### config.mk
export PLATFORM = asap7
export DESIGN_NAME = uc_sequencer
export DESIGN_NICKNAME = d
export VERILOG_FILES = /design/src/rtl/uc_pkg.sv /design/src/rtl/uc_decoder.sv /design/src/rtl/uc_sequencer.sv
export SDC_FILE = /design/constraint.sdc
export NUM_CORES = 1
export LEC_CHECK = 0
export BUFFER_PORTS_ARGS = -buffer_cell BUFx2_ASAP7_75t_R
export CAP_MARGIN = 20
export CORE_MARGIN = 1.5
export CORE_UTILIZATION = 45
export CORNER = WC
export CTS_CLUSTER_SIZE = 28
export DETAILED_ROUTE_END_ITERATION = 8
export PLACE_DENSITY_LB_ADDON = 0.08
export SETUP_SLACK_MARGIN = 20.0
export SLEW_MARGIN = 20
export SYNTH_ARGS = -nofsm -noshare
export SYNTH_HDL_FRONTEND = slang
export SYNTH_HIERARCHICAL = 1
export SYNTH_MINIMUM_KEEP_SIZE = 0
export SYNTH_SLANG_ARGS = --single-unit
### constraint.sdc
# times in ps, capacitances in fF
create_clock -name clk -period 591 [get_ports clk]
set_clock_uncertainty 20 [all_clocks]
set_input_delay 88.65 -clock clk [delete_from_list [all_inputs] [get_ports clk]]
set_output_delay 88.65 -clock clk [all_outputs]
set_load 5 [all_outputs]
### src/rtl/uc_pkg.sv
// Shared types and constants for the uc_sequencer control unit.
package uc_pkg;

  typedef enum logic [2:0] {
    ST_IDLE,
    ST_FETCH,
    ST_DECODE,
    ST_EXECUTE,
    ST_WRITEBACK,
    ST_HALTED,
    ST_PAUSE
  } uc_state_e;

  // Instruction classes, taken from IR[15:13]
  localparam logic [2:0] CLS_ALU  = 3'b000;
  localparam logic [2:0] CLS_MOV  = 3'b001;
  localparam logic [2:0] CLS_LDI  = 3'b010;
  localparam logic [2:0] CLS_JMP  = 3'b011;
  localparam logic [2:0] CLS_JZ   = 3'b100;
  localparam logic [2:0] CLS_JC   = 3'b101;
  localparam logic [2:0] CLS_JN   = 3'b110;
  localparam logic [2:0] CLS_HALT = 3'b111;

  localparam logic [2:0] OP_ADD = 3'b000;
  localparam logic [2:0] OP_SUB = 3'b001;
  localparam logic [2:0] OP_AND = 3'b010;
  localparam logic [2:0] OP_OR  = 3'b011;
  localparam logic [2:0] OP_INC = 3'b100;
  localparam logic [2:0] OP_DEC = 3'b101;
  localparam logic [2:0] OP_SHL = 3'b110;
  localparam logic [2:0] OP_XOR = 3'b111;

  localparam int FLAG_Z = 0;
  localparam int FLAG_C = 1;
  localparam int FLAG_N = 2;

endpackage

### src/rtl/uc_decoder.sv
// Combinational field extraction and branch resolution for one instruction word.
module uc_decoder
  import uc_pkg::*;
(
  input  logic [15:0] ir_i,
  input  logic [2:0]  flags_i,
  output logic [2:0]  cls_o,
  output logic [2:0]  aluOp_o,
  output logic [2:0]  regY_o,
  output logic [2:0]  regX_o,
  output logic [2:0]  ldiDest_o,
  output logic [7:0]  imm_o,
  output logic        isBranch_o,
  output logic        takeBranch_o
);

  assign cls_o     = ir_i[15:13];
  assign aluOp_o   = ir_i[12:10];
  assign regY_o    = ir_i[9:7];
  assign regX_o    = ir_i[6:4];
  assign ldiDest_o = ir_i[12:10];
  assign imm_o     = ir_i[7:0];

  // Conditional jumps test the latched flag register passed in, not live ALU flags
  always_comb begin
    isBranch_o   = 1'b0;
    takeBranch_o = 1'b0;
    case (ir_i[15:13])
      CLS_JMP: begin
        isBranch_o   = 1'b1;
        takeBranch_o = 1'b1;
      end
      CLS_JZ: begin
        isBranch_o   = 1'b1;
        takeBranch_o = flags_i[FLAG_Z];
      end
      CLS_JC: begin
        isBranch_o   = 1'b1;
        takeBranch_o = flags_i[FLAG_C];
      end
      CLS_JN: begin
        isBranch_o   = 1'b1;
        takeBranch_o = flags_i[FLAG_N];
      end
      default: ;
    endcase
  end

endmodule

### src/rtl/uc_sequencer.sv
// Multi-cycle fetch/decode/execute/writeback control unit for the 8-bit core.
// Optional single-step mode (step input, PAUSE state) enabled by defining UC_STEP_EN.
module uc_sequencer
  import uc_pkg::*;
#(
  parameter int PC_W    = 8,
  parameter int INSTR_W = 16,
  parameter int SEL_W   = 3
) (
  input  logic               clk,
  input  logic               rst_n,
  input  logic               start,
`ifdef UC_STEP_EN
  input  logic               step,
`endif
  output logic               pm_req,
  output logic [PC_W-1:0]    pm_addr,
  input  logic               pm_ack,
  input  logic [INSTR_W-1:0] pm_data,
  output logic [2:0]         uc_oALU,
  output logic               math_hab,
  input  logic [2:0]         alu_flags,
  output logic [SEL_W-1:0]   rf_selX,
  output logic [SEL_W-1:0]   rf_selY,
  output logic [SEL_W-1:0]   rf_wsel,
  output logic               rf_we,
  output logic               rf_wsrc,
  output logic [7:0]         imm,
  output logic [2:0]         flags,
  output logic               busy,
  output logic               halted
);

`ifdef UC_STEP_EN
  localparam uc_state_e ST_RESUME = ST_PAUSE;
`else
  localparam uc_state_e ST_RESUME = ST_FETCH;
`endif

  uc_state_e           state_q, state_d;
  logic [PC_W-1:0]     pc_q, pc_d;
  logic [INSTR_W-1:0]  ir_q, ir_d;
  logic [2:0]          flags_q, flags_d;

  logic [2:0] cls, aluOp, regY, regX, ldiDest;
  logic [7:0] immV;
  logic       isBranch, takeBranch;

  uc_decoder u_decoder (
    .ir_i        (ir_q),
    .flags_i     (flags_q),
    .cls_o       (cls),
    .aluOp_o     (aluOp),
    .regY_o      (regY),
    .regX_o      (regX),
    .ldiDest_o   (ldiDest),
    .imm_o       (immV),
    .isBranch_o  (isBranch),
    .takeBranch_o(takeBranch)
  );

  always_ff @(posedge clk or negedge rst_n) begin
    if (!rst_n) begin
      state_q <= ST_IDLE;
      pc_q    <= '0;
      ir_q    <= '0;
      flags_q <= '0;
    end else begin
      state_q <= state_d;
      pc_q    <= pc_d;
      ir_q    <= ir_d;
      flags_q <= flags_d;
    end
  end

  // Datapath controls are only driven in EXECUTE/WRITEBACK so they stay identical across both
  always_comb begin
    state_d  = state_q;
    pc_d     = pc_q;
    ir_d     = ir_q;
    flags_d  = flags_q;
    pm_req   = 1'b0;
    uc_oALU  = '0;
    math_hab = 1'b0;
    rf_selX  = '0;
    rf_selY  = '0;
    rf_wsel  = '0;
    rf_we    = 1'b0;
    rf_wsrc  = 1'b0;
    imm      = '0;
    case (state_q)
      ST_IDLE: if (start) state_d = ST_FETCH;
      ST_FETCH: begin
        pm_req = 1'b1;
        if (pm_ack) begin
          ir_d    = pm_data;
          pc_d    = pc_q + PC_W'(1);
          state_d = ST_DECODE;
        end
      end
      ST_DECODE: begin
        if (isBranch) begin
          if (takeBranch) pc_d = PC_W'(immV);
          state_d = ST_RESUME;
        end else if (cls == CLS_HALT) begin
          state_d = ST_HALTED;
        end else begin
          state_d = ST_EXECUTE;
        end
      end
      ST_EXECUTE, ST_WRITEBACK: begin
        case (cls)
          CLS_ALU: begin
            uc_oALU  = aluOp;
            math_hab = 1'b1;
            rf_selY  = SEL_W'(regY);
            rf_selX  = SEL_W'(regX);
            rf_wsel  = SEL_W'(regY);
          end
          CLS_MOV: begin
            rf_selY = SEL_W'(regX);
            rf_wsel = SEL_W'(regY);
          end
          CLS_LDI: begin
            rf_wsel = SEL_W'(ldiDest);
            rf_wsrc = 1'b1;
            imm     = immV;
          end
          default: ;
        endcase
        if (state_q == ST_WRITEBACK) begin
          rf_we = 1'b1;
          if (cls == CLS_ALU) flags_d = alu_flags;
          state_d = ST_RESUME;
        end else begin
          state_d = ST_WRITEBACK;
        end
      end
      ST_HALTED: begin
        if (start) begin
          pc_d    = '0;
          state_d = ST_FETCH;
        end
      end
`ifdef UC_STEP_EN
      ST_PAUSE: if (step) state_d = ST_FETCH;
`endif
      default: state_d = ST_IDLE;
    endcase
  end

  assign pm_addr = pc_q;
  assign flags   = flags_q;
  assign busy    = (state_q != ST_IDLE) && (state_q != ST_HALTED);
  assign halted  = (state_q == ST_HALTED);

endmodule

# Yosys cells after proc, flatten, opt, wreduce, memory -nomap -nowiden
# Index checks and enable logic that the tools add are counted.
classes:
  reduce_logical: 13
  n_mux: 30
  eq_ne: 18
  n_addsub: 1
op_table:
  columns: ["operator", "n"]
  rows:
  - ["$mux W8", 6]
  - ["$mux W3", 11]
  - ["$pmux W8 S3", 1]
  - ["$eq A3 B3 Y1 const B", 6]
  - ["$eq A3 B2 Y1 const B", 4]
  - ["$pmux W3 S2", 2]
  - ["$pmux W3 S4", 1]
  - ["$add A8 B1 Y8 const B", 1]
  - ["$mux W1", 8]
  - ["$ne A2 B2 Y1 const B", 4]
  - ["$eq A3 B1 Y1 const B", 2]
  - ["$logic_not A3 Y1", 2]
  - ["$reduce_bool A3 Y1", 2]
  - ["$reduce_or A2 Y1", 3]
  - ["$reduce_and A5 Y1", 1]
  - ["$pmux W1 S4", 1]
  - ["$reduce_and A2 Y1", 2]
  - ["$reduce_or A4 Y1", 1]
  - ["$ne A3 B3 Y1 const B", 1]
  - ["$reduce_and A3 Y1", 1]
  - ["$ne A2 B1 Y1 const B", 1]
  - ["$logic_and A1 B1 Y1", 1]
word_totals:
  out_inout_bits: 37
  in_bits: 23
  elab_cells: 66
  register_bits: 30

# Longest topological paths before layout
# Gate-level depths: netlist of run 1.
logic_depth:
  word_depth: 5
  depth_mapped: 9
  ltp_nobuf: 8

# Modules after synthesis
# The synthesis of run 1 kept the hierarchy.
modules_own_cells:
  columns: ["module", "area_per_inst_um2", "seq_area_each_um2", "cells_each", "instances"]
  rows:
  - ["uc_sequencer", 27.775, 11.372, 219, 1]
  - ["uc_decoder", 2.668, 0.000, 33, 1]

# Worst setup path after synthesis of run 1
# Ideal clock, no wire load.
synth_timing:
  kind: "register to output"
  start: "register state_q[2]"
  end: "output rf_wsel[1]"
  n_path_buf: 4
  required_ps: 482.4
  stages_incl_launch_ff: 10
  arrival_time_ps: 410.2
  slack_ps: 72.2
  path_cell_list: "DFFASRHQNx1 BUFx6f INVx2 AND3x1 BUFx6f OR2x6 AND4x2 BUFx6f AO32x1 BUFx3"
synth_via:
  elab_chain_len: 3
  elab_cells_between_ends: 4
  classes_between: "eq/ne: 2; mux: 1; reduce/logical: 1"
synth_rtl:
  columns: ["item", "line", "source"]
  rows:
  - ["start: declaration", "uc_sequencer.sv:40", "uc_state_e state_q, state_d;"]
  - ["start signal: assignment", "uc_sequencer.sv:69", "state_q <= state_d;"]
  - ["$eq A3 B3 Y1 or $eq A3 B2 Y1 (tied branches)", "uc_sequencer.sv:91", "case (state_q)"]
  - ["$reduce_or A2 Y1 *", "uc_sequencer.sv:91", null]
  - ["$mux W3 *", "uc_sequencer.sv:91", null]
  - ["end: declaration", "uc_sequencer.sv:25", "output logic [SEL_W-1:0] rf_wsel,"]
# Mark *: on every way between the ends. The rest lies on a longest branch, timed or not.

# Worst setup path in the final report of run 1
layout_timing:
  start: "register state_q[1]"
  end: "output rf_wsel[1]"
# The elaborated chain is that of the path after synthesis.

==> results of run 1 <==
-- path summary, 6_finish.rpt --
path | start | to | slack (ps) | cells after the start
hold / removal | pm_data[5] | ir_q[5] | 13 | 2
min in group asynchronous | rst_n | pm_addr[2] | 21 | 1
setup / recovery | state_q[1] | rf_wsel[1] | 37 | 6
max in group asynchronous | rst_n | ir_q[13] | 476 | 1
hold reg to reg | pm_addr[7] | pm_addr[7] | 69 | 1
setup reg to reg | ir_q[14] | pm_addr[1] | 55 | 8
-- metrics by stage --
step / hold WS, ps / power [W] / instances
after floorplan: 40.4 / 0.000285 / 281
after global placement: 69.3 / 0.000298 / 367
after detailed placement: 69.5 / 0.000298 / 367
after CTS: 9.35 / 0.000337 / 379
after global routing: 5.02 / 0.000355 / 381
final: 13.4 / 0.000341 / 381
-- placed cells by master (no fill, tap or decap), types with 4 or more instances in the layout --
cell / count
AND2x2: 14
AND3x1: 17
AND4x1: 4
AO21x1: 22
AO32x1: 5
AOI21x1: 4
BUFx2: 71
BUFx3: 4
DFFASRHQNx1: 30
INVx1: 42
INVx2: 5
NAND2x1: 8
NOR2x1: 22
OA21x2: 5
OA22x2: 7
OA33x2: 4
OAI22x1: 7
TIEHIx1: 30
-- repair_timing --
item                       in CTS  in global routing
setup buffers                   3                  2
pin swaps                       1                  3
gates cloned                    1                  0
gates resized for setup         4                  8
setup endpoints to repair      12                 20
-- sequential cells by signal, summed over array words and instances (netlist names) --
name,cells
ir_q,16
state_q,3
pm_addr,8
flags,3
-- critical path: stages, from the launching register on --
cell and delay [ps]:
DFFASRHQNx1 119, INVx2 26, AND3x1 44, OR2x6 37, AND4x2 62, AO32x1 44, BUFx3 37
-- power by group through the flow --
stage | combinational (W) | clock [W] | sequential, W
2_1_floorplan | 0.000184 | 0 | 0.000101
3_3_place_gp | 0.000195 | 0 | 0.000103
3_5_place_dp | 0.000195 | 0 | 0.000103
4_1_cts | 0.000200 | 0.0000352 | 0.000102
5_1_grt | 0.000214 | 0.0000367 | 0.000104
6_report | 0.000204 | 0.0000347 | 0.000102
-- layout make-up --
type / instances / area share (%)
Multi-Input combinational cell: 135 / 38.1
Sequential cell: 30 / 31.0
Timing Repair Buffer: 71 / 14.5
Inverter: 47 / 5.81
Tap cell: 60 / 4.77
Tie cell: 30 / 3.58
Clock buffer: 7 / 2.03
Clock inverter: 1 / 0.239
-- cell usage after synthesis, drive strengths merged --
cell / number
NOR2: 23
AO32: 5
DFFASRHQN: 30
AO21: 22
AND4: 5
AOI22: 1
AOI21: 4
TIEHI: 1
AND2: 14
NOR3: 1
NAND3: 1
AND3: 18
NAND2: 8
AO211: 1
OA22: 7
OA222: 1
OR5: 1
OAI22: 7
OR2: 4
BUF: 40
OR3: 1
OA33: 4
INV: 47
OA21: 5
OAI21: 1
-- routing by layer --
metal	wire length (microns)	share of wire, %	global-route usage [%]
M7	0	0	0
M6	0	0	0
M5	30	4.6	2.12
M4	66	10	3.18
M3	305	47	12.1
M2	245	38	14.2
-- cell families after synthesis --
family / count (synthesis)
buf+inv: 87
simple gates: 76
compound gates: 58
flops: 30
other cells: 1
==> results.md, run 1 <==
* Clk slew on worst S/H paths at 49 ps
* Sw Pwr at 0.000159 W
* GP Congestion at 0.564
* Drt total wl at 648 microns
* Max clock buf depth at 2
* Synth-to-layout area growth at 20.5%
* Data required time of the worst path at 482 ps
* Setup slack after layout at 36.8 ps
* Compound-Gate Fraction of Synth Area at 22.3%
* Fill count at 404
* Worst-skew pair later-pin latency at 76 ps
* Period utilization at 93.8%
* Clock Power Share at 10.2%
* Core area at 66.5 sq um
* Final instance area at 36.7 sq um
* Seq/Total Area, Yosys at 37.4%
* Final core utilization at 55.2%
* Io pins at 60
* Drt pass-1 iters at 4
* Hold Crit Class: primary input to register
* Clock root buffer: BUFx2
* Slew HR at 31.5%
* Cells after Synth at 252
* Outcome: finished, final reports clean
* Max-cap violations at 0
* Number of global-route vias before repair at 2150
* Minimum period implied by the final worst setup slack at 554 ps
* Post-synth top area cell: DFFASRHQNx1
* Yosys reg bits at 30
* Setup crit start kind: register
* YS warnings at 33
* Power Density at 9290 nW/um^2
* Crit path max fanout at 7
* Drt wl/cell at 1.70 microns
* Setup TNS at 0 ps
* Post-synthesis xor/xnor area fraction at 0%
* Post-route DRC at 0
* GRT overflow at 0
* Final Hold Vio Count at 0
* Comb power frac at 59.9%
* Simple-Gate Fraction of Synth Area at 23.0%
* Dpl cell area at 35.1 sq um
* First-pass GRT wire length at 1020 microns
* Int Pwr at 0.000181 W
* CTS Buf Count at 5
* CTS tree: built
* Top-area cell type share of the netlist area at 37.4%
* Mean Syn Cell Area at 0.121 sq um
* Critical path type: register to primary output
* Reg area at 11.4 sq um
* Vias per inst at 5.96
* Register share of total power at 29.9%
* Adder-cell share of the synthesized area at 0%
* Antenna-violating nets left at 0
* Share of layout cells above drive strength 1 at 38.6%
* Pin count of the biggest net entering global routing at 33
* N_diodes at 0
* Critical Path End Type: primary output
* Max Transition Viols Final at 0
* Hold-fix buffers, CTS at 0
* Via Count at 2270
* GRT Overall Usage at 6.44%
* I/O Buffers at 59
* Core Rows at 30
* Dpl ws at 75.7 ps
* DR iter-0 viols at 72
* Die area at 126 sq um
* Pleak at 388 nW
* Synth area leaders: DFFASRHQNx1 (37%), BUFx2 (8.4%), NOR2x1 (6.6%), INVx1 (6.5%), AO21x1 (6.3%)
* Library cells used by synthesis at 30
* Setup Viol. Count Final at 0
* Largest family of logic cells by synthesized area: simple AND/OR/NAND/NOR gates
* VDD IR-drop max at 0.00194 V
* Starting Density at 45.8%
* Multi-input gate area at 14.0 sq um
* CP Data Arrival Time at 446 ps
* Unrepaired setup endpoints after global routing: false
* Post-synthesis cell area at 30.4 sq um
* Switching Fraction at 46.6%
* CTS H-Tree Depth at 2
* Fmax at 1800 MHz
* Final nets at 343
* Post-DP HPWL at 478 microns
* CTS Sinks at 30
* Die Span X at 11.2 microns
* Die Height at 11.2 microns
* Worst slew pin tran at 219 ps
No activity file was read; power rests on OpenSTA's default activity.
==> inputs of run 2 (changes only) <==
--- a/config.mk
+++ b/config.mk
@@ -6,9 +6,8 @@
 export NUM_CORES = 1
 export LEC_CHECK = 0
 export BUFFER_PORTS_ARGS = -buffer_cell BUFx2_ASAP7_75t_R
-export CAP_MARGIN = 20
 export CORE_MARGIN = 1.5
-export CORE_UTILIZATION = 45
+export CORE_UTILIZATION = 54
 export CORNER = WC
 export CTS_CLUSTER_SIZE = 28
 export DETAILED_ROUTE_END_ITERATION = 8
==> run 2 against run 1 <==
Core utilization grew 12 points. Flip-flop and latch count is the same. Register-to-register slack worse by 16 ps. Sequential power about the same. Via count rose by 1.4%. Cell count down 1.3%. Count of clock-buffer cells in the layout rose by 1. Worst hold slack better by 2.5 ps. Largest cell class unchanged. Highest routed layer unchanged.
==> results.md, run 2 (synthesis gave the netlist of run 1 again) <==
* Outcome: finished, final reports clean
* Fmax at 1810 MHz (+0.14%)
* Die Span X at 10.5 microns (-6.4%)
* Setup crit end: rf_wsel[2]
* GRT Overall Usage at 7.18% (+0.74 points)
* Post-route DRC at 0 (unchanged)
* Final core utilization at 67.2% (+12 points)
* Max-cap violations at 0 (unchanged)
* GRT overflow at 0 (unchanged)
* Fill count at 343 (-15%)
* Setup Viol. Count Final at 0 (unchanged)
* Final nets at 344 (+0.29%)
* Critical path's largest stage delay at 114 ps (-4 ps)
* Pin count of the biggest net entering global routing at 33 (unchanged)
* Power Density at 9340 nW/um^2 (+0.58%)
* Delay-heaviest family, CP: simple AND/OR/NAND/NOR gates
* Vias per inst at 6.12 (+2.8%)
* Drt pass-1 iters at 3 (-1)
* GP Congestion at 0.565 (+0.28%)
* CTS tree: built
* Max clock buf depth at 2 (unchanged)
* Reg area at 11.4 sq um (unchanged)
* Die area at 110 sq um (-12%)
* Hold_ws at 15.9 ps (+2.48 ps)
* Worst slew pin tran at 223 ps (+4.17 ps)
* CTS Buf Count at 5 (unchanged)
* Drt wl/cell at 1.69 microns (-0.55%)
* Via Count at 2302 (+1.4%)
* Minimum period implied by the final worst setup slack at 553 ps (-0.794 ps)
* R2r setup slk at 39 ps (-16 ps)
* Setup TNS at 0 ps (unchanged)
* Clk slew on worst S/H paths at 46 ps (-3 ps)
* Die Height at 10.5 microns (-6.4%)
* DR iter-0 viols at 54 (-25%)
* Worst setup path startpoint: state_q[1]
* First-pass GRT wire length at 1020 microns (-0.68%)
* Starting Density at 56.0% (+10 points)
* Data required time of the worst path at 482 ps (about the same)
* Synth-to-layout area growth at 19.9%
* R2R depth at 8 (unchanged)
* I/O Buffers at 59 (unchanged)
* Unrepaired setup endpoints after global routing: false
* Number of global-route vias before repair at 2153 (+0.14%)
* Crit path max fanout at 8 (+1)
* Biggest register: ir_q
* Critical Path End Type: primary output
* Share of layout cells above drive strength 1 at 38.8% (+0.19 points)
* Multi-input gate area at 14.0 sq um (unchanged)
* Design Power at 0.000341 W (about the same)
* Io pins at 60 (unchanged)
* Crit path depth at 6 (unchanged)
* Hold Crit Class: primary input to register
* CTS H-Tree Depth at 2 (unchanged)
* Worst-skew pair later-pin latency at 75 ps (about the same)
* Most frequent cells in the layout: BUFx2 (73), INVx1 (42), DFFASRHQNx1 (30), TIEHIx1 (30)
* M3 WL post-DR at 300 microns (-1.6%)
* Worst flop-to-flop path endpoint: pm_addr[4]
* Post-DP HPWL at 471 microns (-1.3%)
* Max Transition Viols Final at 0 (unchanged)
* Most common cell after layout, fill and taps aside: BUFx2
* Drt total wl at 636 microns (-1.9%)
* Flip-flop count of the largest register after layout at 16 (unchanged)
* M2 Wirelength at 224 microns (-8.6%)
* Period utilization at 93.6% (-0.13 points)
* Critical Path Slowest Stage Cell: DFFASRHQNx1
* Final Hold Vio Count at 0 (unchanged)
* Antenna-violating nets left at 0 (unchanged)
* Buf/Inv on CP at 2 (unchanged)
* M4 wire length at 79 microns (+20%)
* Setup crit start kind: register
* Cell-by-cell trace of the critical path: INVx2 > AND3x1 > OR2x6 > AND4x2 > AO32x1 > BUFx3
* Core area at 54.3 sq um (-18%)
* Clock root buffer: BUFx2
* Worst r2r src: ir_q[14]
* Critical path type: register to primary output
* VDD IR-drop max at 0.00224 V (+15%)
* Slew HR at 30.2% (-1.3 points)
* Pleak at 387 nW (about the same)
* N_diodes at 0 (unchanged)
* Core Rows at 27 (-10%)
* CP Data Arrival Time at 445 ps (about the same)
* CTS Sinks at 30 (unchanged)
run 2: cell types whose count changed in the layout (fill, tap and decap cells not counted):
cell | previous run | this run
BUFx3 | 4 | 5
BUFx6f | 1 | 0
BUFx2 | 71 | 73
INVx4 | 1 | 0
run 2: area by class of cell:
type | instances | area share, %
Clock buffer | 8 | 2.24
Inverter | 47 | 5.83
Multi-Input combinational cell | 135 | 38.3
Sequential cell | 30 | 31.2
Tap cell | 54 | 4.31
Tie cell | 30 | 3.60
Timing Repair Buffer | 72 | 14.6
run 2: where the power goes:
group / internal (W) / switching, W / total, W
clock: 0.0000180 / 0.0000162 / 0.0000341
combinational: 0.0000839 / 0.000121 / 0.000205
sequential: 0.0000801 / 0.0000218 / 0.000102
total: 0.000182 / 0.000159 / 0.000341
run 2: worst min-delay path by stage:
stage / startpoint / to / depth (start not counted)
floorplan: rst_n / flags[0] / 0
global placement: pm_addr[7] / pm_addr[7] / 1
detailed placement: pm_addr[7] / pm_addr[7] / 1
CTS: pm_data[6] / ir_q[6] / 2
global route: pm_data[6] / ir_q[6] / 2
finish: pm_data[12] / ir_q[12] / 2
run 2: timing repair:
action	4_1_cts	5_1_grt
setup buffers	6	3
hold buffers	0	0
gates cloned	1	0
gates resized for setup	4	7
setup endpoints to repair	18	20
pin swaps	1	2
run 2: per-layer routing:
metal  track usage (%)  part of all wire, %  up-vias
M7                   0                    0        -
M6                   0                    0        0
M5                2.64                  5.0        0
M4                3.61                   12       41
M3                13.8                   47      141
M2                15.1                   35     1209
M1                   -                    -      911
run 2: stage by stage:
step	instance area (sq um)	setup WS, ps	cells
after floorplan	31.7	72.2	281
after global placement	34.7	58.8	358
after detailed placement	34.7	53.2	358
after CTS	36.1	22.5	373
after global routing	36.5	20.4	376
final	36.5	37.6	376
run 2: worst reg2reg max path: cells and delay by family (launching register included):
family                 cells  stage delay, ps
AND/OR/NAND/NOR            3             166
AO/OA/AOI/OAI              4             155
flip-flops                 1             106
buffers and inverters      1              70
